$ cat src/rtl/urv_dm_arbiter.sv
// urv_dm_arbiter: shares one data-memory slave port between the core (C) and debug/DMA (D) masters
module urv_dm_arbiter #(
  parameter int g_fixed_priority = 0,
  parameter int g_rdata_timeout  = 255
) (
  input  logic        clk_i,
  input  logic        rst_i,
  input  logic [31:0] c_addr_i,
  input  logic [31:0] c_data_s_i,
  input  logic [3:0]  c_select_i,
  input  logic        c_load_i,
  input  logic        c_store_i,
  output logic        c_ready_o,
  output logic [31:0] c_data_l_o,
  output logic        c_load_done_o,
  input  logic [31:0] d_addr_i,
  input  logic [31:0] d_data_s_i,
  input  logic [3:0]  d_select_i,
  input  logic        d_load_i,
  input  logic        d_store_i,
  output logic        d_ready_o,
  output logic [31:0] d_data_l_o,
  output logic        d_load_done_o,
  output logic [31:0] m_addr_o,
  output logic [31:0] m_data_s_o,
  output logic [3:0]  m_select_o,
  output logic        m_load_o,
  output logic        m_store_o,
  input  logic        m_ready_i,
  input  logic [31:0] m_data_l_i,
  input  logic        m_rvalid_i,
  output logic        timeout_o
);
  typedef enum logic [1:0] {IDLE, WAIT_C, WAIT_D} state_t;
  localparam logic [15:0] TMO_LAST = 16'(g_rdata_timeout - 1);
  state_t state;
  logic last_d;
  logic [15:0] cnt;
  logic req_c, req_d, busy, timed, window, win_c, win_d, accept, resp;
  assign req_c = c_load_i | c_store_i;
  assign req_d = d_load_i | d_store_i;
  assign busy = state != IDLE;
  assign timed = (g_rdata_timeout != 0) & busy & !m_rvalid_i & (cnt == TMO_LAST);
  assign window = !rst_i & (!busy | m_rvalid_i);
  assign win_c = window & req_c & (!req_d | (g_fixed_priority != 0) | last_d);
  assign win_d = window & req_d & !win_c;
  assign m_addr_o = win_d ? d_addr_i : c_addr_i;
  assign m_data_s_o = win_d ? d_data_s_i : c_data_s_i;
  assign m_select_o = win_d ? d_select_i : c_select_i;
  assign m_load_o = win_c ? c_load_i : win_d & d_load_i;
  assign m_store_o = win_c ? c_store_i & !c_load_i : win_d & d_store_i & !d_load_i;
  assign accept = (m_load_o | m_store_o) & m_ready_i;
  assign c_ready_o = !req_c | (win_c & m_ready_i);
  assign d_ready_o = win_d & m_ready_i;
  assign resp = !rst_i & busy & (m_rvalid_i | timed);
  assign c_load_done_o = resp & (state == WAIT_C);
  assign d_load_done_o = resp & (state == WAIT_D);
  assign timeout_o = !rst_i & timed;
  assign c_data_l_o = timed ? 32'hDEADBEEF : m_data_l_i;
  assign d_data_l_o = timed ? 32'hDEADBEEF : m_data_l_i;
  // outstanding-load owner, round-robin history and response timeout counter
  always_ff @(posedge clk_i)
    if (rst_i) begin
      state <= IDLE;
      last_d <= 1'b1;
      cnt <= '0;
    end else if (accept) begin
      last_d <= win_d;
      state <= !m_load_o ? IDLE : win_d ? WAIT_D : WAIT_C;
      cnt <= '0;
    end else if (resp)
      state <= IDLE;
    else if (busy)
      cnt <= cnt + 16'd1;
endmodule
$ cat config.mk
export PLATFORM = asap7
export DESIGN_NAME = urv_dm_arbiter
export DESIGN_NICKNAME = d
export VERILOG_FILES = /design/src/rtl/urv_dm_arbiter.sv
export SDC_FILE = /design/constraint.sdc
export NUM_CORES = 1
export LEC_CHECK = 0
export BUFFER_PORTS_ARGS = -buffer_cell BUFx2_ASAP7_75t_R
export CORE_ASPECT_RATIO = 1.75
export CORE_MARGIN = 1.5
export CORE_UTILIZATION = 39
export CORNER = WC
export CTS_CLUSTER_SIZE = 28
export DETAILED_ROUTE_END_ITERATION = 10
export PLACE_DENSITY = 0.89
export SLEW_MARGIN = 20
export SYNTH_ARGS = -nofsm -noshare
export SYNTH_HDL_FRONTEND = slang
export SYNTH_SLANG_ARGS = --single-unit
$ cat constraint.sdc
# times in ps, capacitances in fF
create_clock -name clk_i -period 780 [get_ports clk_i]
set_input_delay 117 -clock clk_i [delete_from_list [all_inputs] [get_ports clk_i]]
set_output_delay 117 -clock clk_i [all_outputs]
set_load 2 [all_outputs]
==> results of run 1 <==
==> power groups by stage <==
stage,Combinational [mW],Clock [mW],Sequential [mW]
after CTS,0.0551,0.0133,0.0236
after global placement,0.0545,0,0.0245
after detailed placement,0.0550,0,0.0245
after global routing,0.0570,0.0139,0.0236
after floorplan,0.0291,0,0.0244
final,0.0548,0.0133,0.0236
==> per-layer routing <==
metal	wire length (µm)	global-route usage [%]	share of wire [%]	up-vias
M4	312	8.503	18	183
M1	-	-	-	1637
M5	226	8.610	13	0
M3	725	24.40	42	459
M7	0	0	0	-
M6	0	0	0	0
M2	458	20.90	27	2040
==> kinds of logic (layout without fill, tap and decap cells) <==
kind of cell | after synthesis | count (layout) | share of synthesized area, %
xor+xnor | 4 | 4 | 1.913
compound gates | 88 | 88 | 24.65
simple gates | 164 | 164 | 44.22
flops | 19 | 19 | 16.52
buf+inv | 62 | 332 | 12.70
==> flip-flops by register name, indices dropped and copies added (netlist names) <==
signal	cells
last_d	1
cnt	16
state	2
==> cell usage after synthesis <==
cell	instances	area share, %
AOI21x1	1	0.35
XOR2x2	4	1.9
AO221x1	2	0.87
NAND2x1	9	2.3
OR5x2	1	0.39
OR4x2	3	1.0
AND2x2	86	22
NOR2x1	6	1.6
AND2x4	1	0.43
OA21x2	3	0.91
OAI21x1	5	1.7
OR2x4	1	0.35
NAND3x1	1	0.48
OR4x1	4	1.2
AO21x1	73	19
AND3x1	15	3.9
AND4x1	2	0.61
BUFx2	53	12
AND3x2	1	0.30
AO32x1	1	0.35
AO211x2	1	0.70
DFFHQNx1	19	17
INVx1	9	1.2
OA211x2	2	0.70
OR5x1	3	1.0
OR2x2	26	6.8
OR3x1	5	1.3
==> final cells by class <==
type | count | area (µm²)
Inverter | 9 | 0.3937
Sequential cell | 19 | 5.540
Timing Repair Buffer | 319 | 23.44
Clock buffer | 4 | 0.3791
Multi-Input combinational cell | 256 | 23.74
Fill cell | 477 | 26.70
Tap cell | 88 | 2.566
==> how the worst max path moves through the flow <==
stage / from / endpoint / slack [ps] / cells after the start
CTS: cnt[4]$_SDFFE_PP0P_ / c_load_done_o / 47 / 6
finish: state[0]$_SDFFE_PP0P_ / m_addr_o[26] / 95 / 7
global placement: m_rvalid_i / d_load_done_o / 132 / 7
detailed placement: m_rvalid_i / c_load_done_o / 120 / 7
floorplan: cnt[4]$_SDFFE_PP0P_ / d_data_l_o[18] / 228 / 6
global route: state[0]$_SDFFE_PP0P_ / m_addr_o[5] / 71 / 7
==> metrics by stage <==
stage,utilization [%],instance area [µm²],total power [mW],cells
after floorplan,-,33.53,0.05349,337
after global placement,67.00,55.45,0.07901,689
after detailed placement,67.00,55.45,0.07952,689
after CTS,67.46,55.83,0.09200,693
after global routing,67.74,56.06,0.09460,695
final,67.74,56.06,0.09166,695
==> metrics, run 1 <==
status=completed; DR DRC count=0; TNS Setup=0 ps; remaining antenna violation count=0; combinational group share of total power=59.8%; Cell variety after synth=27; Synth Register Bits=19; Final Hold Viols=0; Post-DP HPWL=1554 µm; Die X-Extent=10.01 µm; worst r2r src=cnt[4]$_SDFFE_PP0P_; first-pass GRT wire length=2375 µm; Hold EP=last_d$_SDFFE_PP1P_; Worst-Skew Late Latency=74 ps; max_slew headroom=29.84%; VDD IR max=469.5 µV; Fin Clk Skew=4.354 ps; Post-CTS Hold Fix Bufs=0; family with the most delay on the worst path=buffers and inverters; Worst-Margin Slew=224.5 ps; cells after synthesis=337; Int Pwr=~0.06 mW; Worst-path clk slew=31 ps; post-CTS sizing=0; CP Launch Type=flip-flop; GRT Overall Usage=between 10 and 15%; routability congestion estimate=0.6255; Rows=44; drt first pass iters=4; Synth Cell Area=33.53 µm²; core area=between 80 and 90 µm²; r2r setup slk=roughly 300 ps; Worst path slowest cell=BUFx3; WL/cell=approximately 2.5 µm; Starting Density=40.52%; Ys Warns=1; Sw Ratio=34.03%; RSZ-0062 raised after global routing=false; pre-CTS setup slack=120.5 ps; R2R Path End=cnt[15]$_SDFFE_PP0P_; Hold Startpoint=rst_i; CTS tree=done; shortest period the worst path allows=685.1 ps; hold path cells=2; Flop pwr share=25.8%; CTS root buf=BUFx4; buffers and inverters on the worst path=2; Clock H-tree levels=1; CTS Buf Count=3; sw power=0.03119 mW; First DRT Iteration DRCs=73; CP Data Arrival Time=568 ps; Hold/Removal Path Class=input port to flip-flop; most frequent cells in the layout=BUFx2 (315), AND2x2 (86), AO21x1 (73); Crit path largest cell delay=111 ps; vias=4319; crit share post-route=between 80% and 90%; Post-Route WL=1722 µm; CP required=663 ps; Power Density=1635 nW/µm²; # setup viols final=0; Via density=6.214; ANT cells=0; cells on worst reg2reg path=5; share of cells above drive strength 1=74.46%; clock buffer depth=2; vias in the first global route=4017; DIE AREA=152.8 µm²; Post CTS Setup Buffer Count=0; total grt overflow=0; register area share after synthesis=between 10% and 20%; leading cell type in the layout, fill and taps excluded=BUFx2; Peak Freq=1.460 GHz; max-slew violations=0; Lkg Pwr=759.0 nW; Max Cap Viol=0; tightest hold margin=87.45 ps; sequence of cells on the critical path=AO21x1 > AND2x2 > AND3x1 > BUFx3 > AND2x2 > AO21x1 > BUFx2; Ports=315; syn avg cell area=~0.10 µm²; largest net degree at the start of global routing=71; clock power share=14.5%; Die Height=about 15 µm; IO buf count=314; critical path capture point type=output port; Final #Nets=between 700 and 800; TritonCTS Sinks=19; area delta synth->final=67.17%; Net Count, Synth=513; crit-path max FO=70; worst setup margin=94.90 ps; Setup Crit Path Kind=flip-flop to output port
No activity file was read; power rests on OpenSTA's default activity.
==> run 2, diff against run 1 <==
CELL_PAD_IN_SITES_DETAIL_PLACEMENT = 1   (was not set)
CELL_PAD_IN_SITES_GLOBAL_PLACEMENT = 2   (was not set)
CORE_UTILIZATION = 18   (was 39)
PLACE_DENSITY = not set   (was 0.89)
PLACE_DENSITY_LB_ADDON = 0.1   (was not set)
==> metrics, run 2 (synthesis gave the netlist of run 1 again) <==
status=completed; worst setup margin=97.97 ps (+3.067 ps); Hold/Removal Path Class=input port to flip-flop; shortest period the worst path allows=682.0 ps (-3.067 ps); clock buffer depth=2 (unchanged); worst r2r src=cnt[4]$_SDFFE_PP0P_; Total Power=0.09492 mW (+3.6%); critical path capture point type=output port; Post-Route WL=1829 µm (+6.2%); M4 wire len=239 µm (-23%); largest registers=cnt: 16 flops, state: 2 flops, last_d: 1 flops; Post-DP HPWL=1626 µm (+4.6%); post-CTS sizing=0 (unchanged); ANT cells=0 (unchanged); M2 wire length=604 µm (+32%); most frequent cells in the layout=BUFx2 (315), AND2x2 (86), AO21x1 (73); timing endpoint of the critical path=d_data_l_o[7]; max reg flops=16 (unchanged); routability congestion estimate=0.5744 (-8.2%); crit share post-route=87.44% (-0.39 points); max-slew violations=0 (unchanged); RSZ-0062 raised after global routing=false; pre-CTS setup slack=165.1 ps (+44.60 ps); Final #Nets=782 (-0.26%); Clock H-tree levels=1 (unchanged); CP Launch Type=flip-flop; Fin Clk Skew=5.046 ps (+0.6922 ps); First DRT Iteration DRCs=84 (+15%); drt first pass iters=3 (-1); Final Hold Viols=0 (unchanged); share of cells above drive strength 1=74.38% (-0.084 points); CTS tree=done; Via density=5.710 (-8.1%); TNS Setup=0 ps (unchanged); sequence of cells on the critical path=OR4x2 > OR5x2 > NOR2x1 > BUFx2 > OR2x2 > BUFx2; CTS Buf Count=3 (unchanged); Final Cell Area=57.23 µm² (+2.1%); Die Height=21.06 µm (+38%); Starting Density=18.34% (-22 points); WL/cell=2.482 µm (+0.16%); R2R Path End=cnt[15]$_SDFFE_PP0P_; cells on worst reg2reg path=5 (unchanged); VDD IR max=515.2 µV (+9.7%); Post CTS Setup Buffer Count=0 (unchanged); first-pass GRT wire length=2547 µm (+7.2%); remaining antenna violation count=0 (unchanged); Post-CTS Hold Fix Bufs=0 (unchanged); Largest Register=cnt; CP Data Arrival Time=565 ps (-3 ps); Critical Path Most Common Cell=BUFx2; Worst-path clk slew=36 ps (+5 ps); leading cell type in the layout, fill and taps excluded=BUFx2; Lkg Pwr=754.2 nW (-0.64%); Worst path slowest cell=DFFHQNx1; Die X-Extent=13.32 µm (+33%); placed standard-cell area=56.72 µm² (+2.3%); Worst-Margin Slew=164.6 ps (-59.95 ps); GRT Overall Usage=7.265% (-5.4 points); Detail Route M3 WL=711 µm (-1.9%); Peak Freq=1.466 GHz (+0.45%); r2r setup slk=290 ps (-5 ps); max_slew headroom=48.57% (+19 points); Setup Crit Path Kind=flip-flop to output port; Max Cap Viol=0 (unchanged); Crit path largest cell delay=106 ps (-6 ps); crit-path max FO=25 (-64%); TritonCTS Sinks=19 (unchanged); DIE AREA=280.4 µm² (+84%); Rows=66 (+50%); Ports=315 (unchanged); area delta synth->final=70.65%; CTS root buf=BUFx4; vias=4208 (-2.6%); CP required=663 ps (about the same); largest net degree at the start of global routing=71 (unchanged); IO buf count=314 (unchanged); Critical path origin=cnt[4]$_SDFFE_PP0P_; total grt overflow=0 (unchanged); DR DRC count=0 (unchanged); # setup viols final=0 (unchanged); Power Density=1659 nW/µm² (+1.4%); vias in the first global route=4144 (+3.2%); core area=182.8 µm² (+120%); Worst-Skew Late Latency=76 ps (about the same)
## run 2: changes by cell type in the layout (fill, tap and decap cells not counted)
cell and change:
BUFx10 +1, BUFx6f -1, BUFx4f -2, BUFx5 +2, BUFx3 -2
## run 2: critical path: cells and delay by family (launching register included)
| family | cells | cell delay (ps) |
|---|---|---|
| buf+inv | 2 | 113 |
| simple gates | 4 | 264 |
| flops | 1 | 106 |
## run 2: layout make-up
cell class / instances / area, µm²
Clock buffer: 4 / 0.5103
Fill cell: 1242 / 125.6
Inverter: 9 / 0.3937
Multi-Input combinational cell: 256 / 23.74
Sequential cell: 19 / 5.540
Tap cell: 132 / 3.849
Timing Repair Buffer: 317 / 23.20
## run 2: how the worst min path moves through the flow
stage / end / cells after the start / slack (ps) / start
after floorplan: cnt[6]$_SDFFE_PP0P_ / 2 / 98 / cnt[6]$_SDFFE_PP0P_
after global placement: cnt[6]$_SDFFE_PP0P_ / 2 / 101 / cnt[6]$_SDFFE_PP0P_
after detailed placement: cnt[6]$_SDFFE_PP0P_ / 2 / 102 / cnt[6]$_SDFFE_PP0P_
after CTS: last_d$_SDFFE_PP1P_ / 2 / 85 / rst_i
after global routing: last_d$_SDFFE_PP1P_ / 2 / 85 / rst_i
final: last_d$_SDFFE_PP1P_ / 2 / 86 / rst_i
## run 2: power by group
group	switching, mW	internal [mW]	leakage (nW)
sequential	0.000419	0.0231	48.7
clock	0.00738	0.00963	9.19
combinational	0.0237	0.0300	696
total	0.0315	0.0627	754
## run 2: metal layers
layer / vias to the layer above / track usage (%) / share of wire (%)
M1: 1633 / - / -
M2: 2012 / 13.62 / 33
M3: 354 / 12.95 / 39
M4: 205 / 4.203 / 13
M5: 4 / 5.335 / 15
M6: 0 / 0 / 0
M7: - / 0 / 0
## run 2: through the flow
step                utilization [%]  hold WS (ps)  instances
floorplan                         -         98.06        337
global placement              31.02         101.5        733
detailed placement            31.02         102.2        733
CTS                           31.30         84.84        737
global route                  31.30         84.81        737
finish                        31.30         85.94        737
==> run 3, diff against run 2 <==
PLACE_DENSITY = 0.91   (was not set)
PLACE_DENSITY_LB_ADDON = not set   (was 0.1)
clock period = 860 ps   (was 780 ps; I/O delays follow)
==> metrics, run 3 (synthesis gave the netlist of run 1 again) <==
Multi-input gate area=23.74 µm² (unchanged); sequence of cells on the critical path=AO21x1 > AND2x2 > AND3x1 > BUFx2 > AND2x2 > AO21x1 > BUFx2; status=completed; Filler cells=1250 (+0.64%); Fin Clk Skew=4.176 ps (-0.8698 ps); critical path capture point type=output port; CTS root buf=BUFx4; Detail Route M3 WL=688 µm (-3.2%); crit-path max FO=41 (+64%); VDD IR max=491.8 µV (-4.5%); r2r setup slk=373 ps (+82 ps); area delta synth->final=71.22%; M4 wire len=260 µm (+8.8%); total grt overflow=0 (unchanged); # setup viols final=0 (unchanged); post-CTS sizing=0 (unchanged); core area=182.8 µm² (unchanged); Total Power=0.08595 mW (-9.5%); First DRT Iteration DRCs=64 (-24%); clock buffer depth=2 (unchanged); Starting Density=18.34% (unchanged); Post-CTS Hold Fix Bufs=0 (unchanged); dpl cells=733 (unchanged); Post CTS Setup Buffer Count=0 (unchanged); Worst-Skew Late Latency=74 ps (about the same); largest net degree at the start of global routing=69 (-2.8%); first-pass GRT wire length=2427 µm (-4.7%); Rows=66 (unchanged); Via density=5.593 (-2.0%); RSZ-0062 raised after global routing=false; CP Launch Type=flip-flop; largest registers=cnt: 16 flops, state: 2 flops, last_d: 1 flops; drt first pass iters=3 (unchanged); worst r2r src=cnt[4]$_SDFFE_PP0P_; Post-DP HPWL=1538 µm (-5.4%); Final Hold Viols=0 (unchanged); Clock H-tree levels=1 (unchanged); remaining antenna violation count=0 (unchanged); R2R Path End=cnt[15]$_SDFFE_PP0P_; GRT Overall Usage=6.854% (-0.41 points); Hold Startpoint=rst_i; Seq. cell area=5.540 µm² (unchanged); vias=4133 (-1.8%); Crit path largest cell delay=108 ps (+2 ps); M2 wire length=551 µm (-8.8%); Setup Crit Path Kind=flip-flop to output port; Lkg Pwr=760.2 nW (+0.80%); Die X-Extent=13.32 µm (unchanged); CTS tree=done; leading cell type in the layout, fill and taps excluded=BUFx2; WL/cell=2.337 µm (-5.8%); Worst path slowest cell=DFFHQNx1; routability congestion estimate=0.5119 (-11%); max-slew violations=0 (unchanged); Die Height=21.06 µm (unchanged); Worst-Margin Slew=218.8 ps (+54.25 ps); crit share post-route=about four fifths; Final #Nets=784 (+0.26%); ANT cells=0 (unchanged); hold path cells=2 (unchanged); Largest Register=cnt; Hold EP=last_d$_SDFFE_PP1P_; CP required=731 ps (+68 ps); share of cells above drive strength 1=74.46% (+0.084 points); Peak Freq=roughly 1.4 GHz; Ports=315 (unchanged); CP Data Arrival Time=572 ps (+7 ps); most frequent cells in the layout=BUFx2 (316), AND2x2 (86), AO21x1 (73); DR DRC count=0 (unchanged); vias in the first global route=4036 (-2.6%); Worst-path clk slew=33 ps (-3 ps); Hold/Removal Path Class=input port to flip-flop; max reg flops=16 (unchanged); Post-Route WL=1727 µm (-5.6%); TritonCTS Sinks=19 (unchanged); CTS Buf Count=3 (unchanged); DIE AREA=280.4 µm² (unchanged); shortest period the worst path allows=700.5 ps; Power Density=1497 nW/µm² (-9.8%); IO buf count=314 (unchanged); TNS Setup=0 ps (unchanged); max_slew headroom=31.62% (-17 points); Max Cap Viol=0 (unchanged); final non-filler cell total=739 (+0.27%); cells on worst reg2reg path=5 (unchanged)
[run 3: through the flow]
stage	utilization (%)	instance area, µm²	hold WS, ps	worst slack (ps)
2_1_floorplan	-	33.53	98.06	296.0
3_3_place_gp	31.00	56.67	102.7	175.8
3_5_place_dp	31.00	56.67	102.7	171.0
4_1_cts	31.28	57.18	96.94	101.3
5_1_grt	31.40	57.42	97.44	130.5
6_report	31.40	57.42	97.51	159.5
[run 3: final cells by class]
| type | count | area share (%) |
|---|---|---|
| clock buffers | 4 | 0.8888 |
| repair buffers | 319 | 40.73 |
| multi-input cells | 256 | 41.34 |
| inverters | 9 | 0.6856 |
| flip-flops and latches | 19 | 9.650 |
| well taps | 132 | 6.704 |
[run 3: worst max path at each step]
stage | from | end | slack, ps | depth (start not counted)
finish | state[0]$_SDFFE_PP0P_ | m_data_s_o[20] | 159 | 7
global route | state[0]$_SDFFE_PP0P_ | m_data_s_o[20] | 130 | 7
CTS | cnt[4]$_SDFFE_PP0P_ | c_load_done_o | 101 | 6
detailed placement | m_rvalid_i | c_load_done_o | 171 | 7
global placement | m_rvalid_i | d_load_done_o | 176 | 7
floorplan | cnt[4]$_SDFFE_PP0P_ | d_data_l_o[18] | 296 | 6
[run 3: metal layers]
| layer | track usage [%] | up-vias | part of all wire, % |
|---|---|---|---|
| M1 | - | 1637 | - |
| M2 | 12.30 | 1958 | 32 |
| M3 | 12.34 | 354 | 40 |
| M4 | 4.791 | 182 | 15 |
| M5 | 4.630 | 2 | 13 |
| M6 | 0 | 0 | 0 |
| M7 | 0 | - | 0 |
[run 3: worst max-delay path: cells and delay by family, from the launching register on]
family,cells,cell delay [ps]
AND/OR/NAND/NOR,3,151
flip-flops,1,108
AO/OA/AOI/OAI,2,80
buffers and inverters,2,139
[run 3: report_power, final]
part / internal, mW / leakage [nW] / total (mW) / switching (mW)
logic: 0.0273 / 702 / 0.0493 / 0.0213
clock network: 0.00873 / 9.19 / 0.0153 / 0.00656
registers: 0.0209 / 48.7 / 0.0214 / 0.000389
total: 0.0569 / 760 / 0.0859 / 0.0283
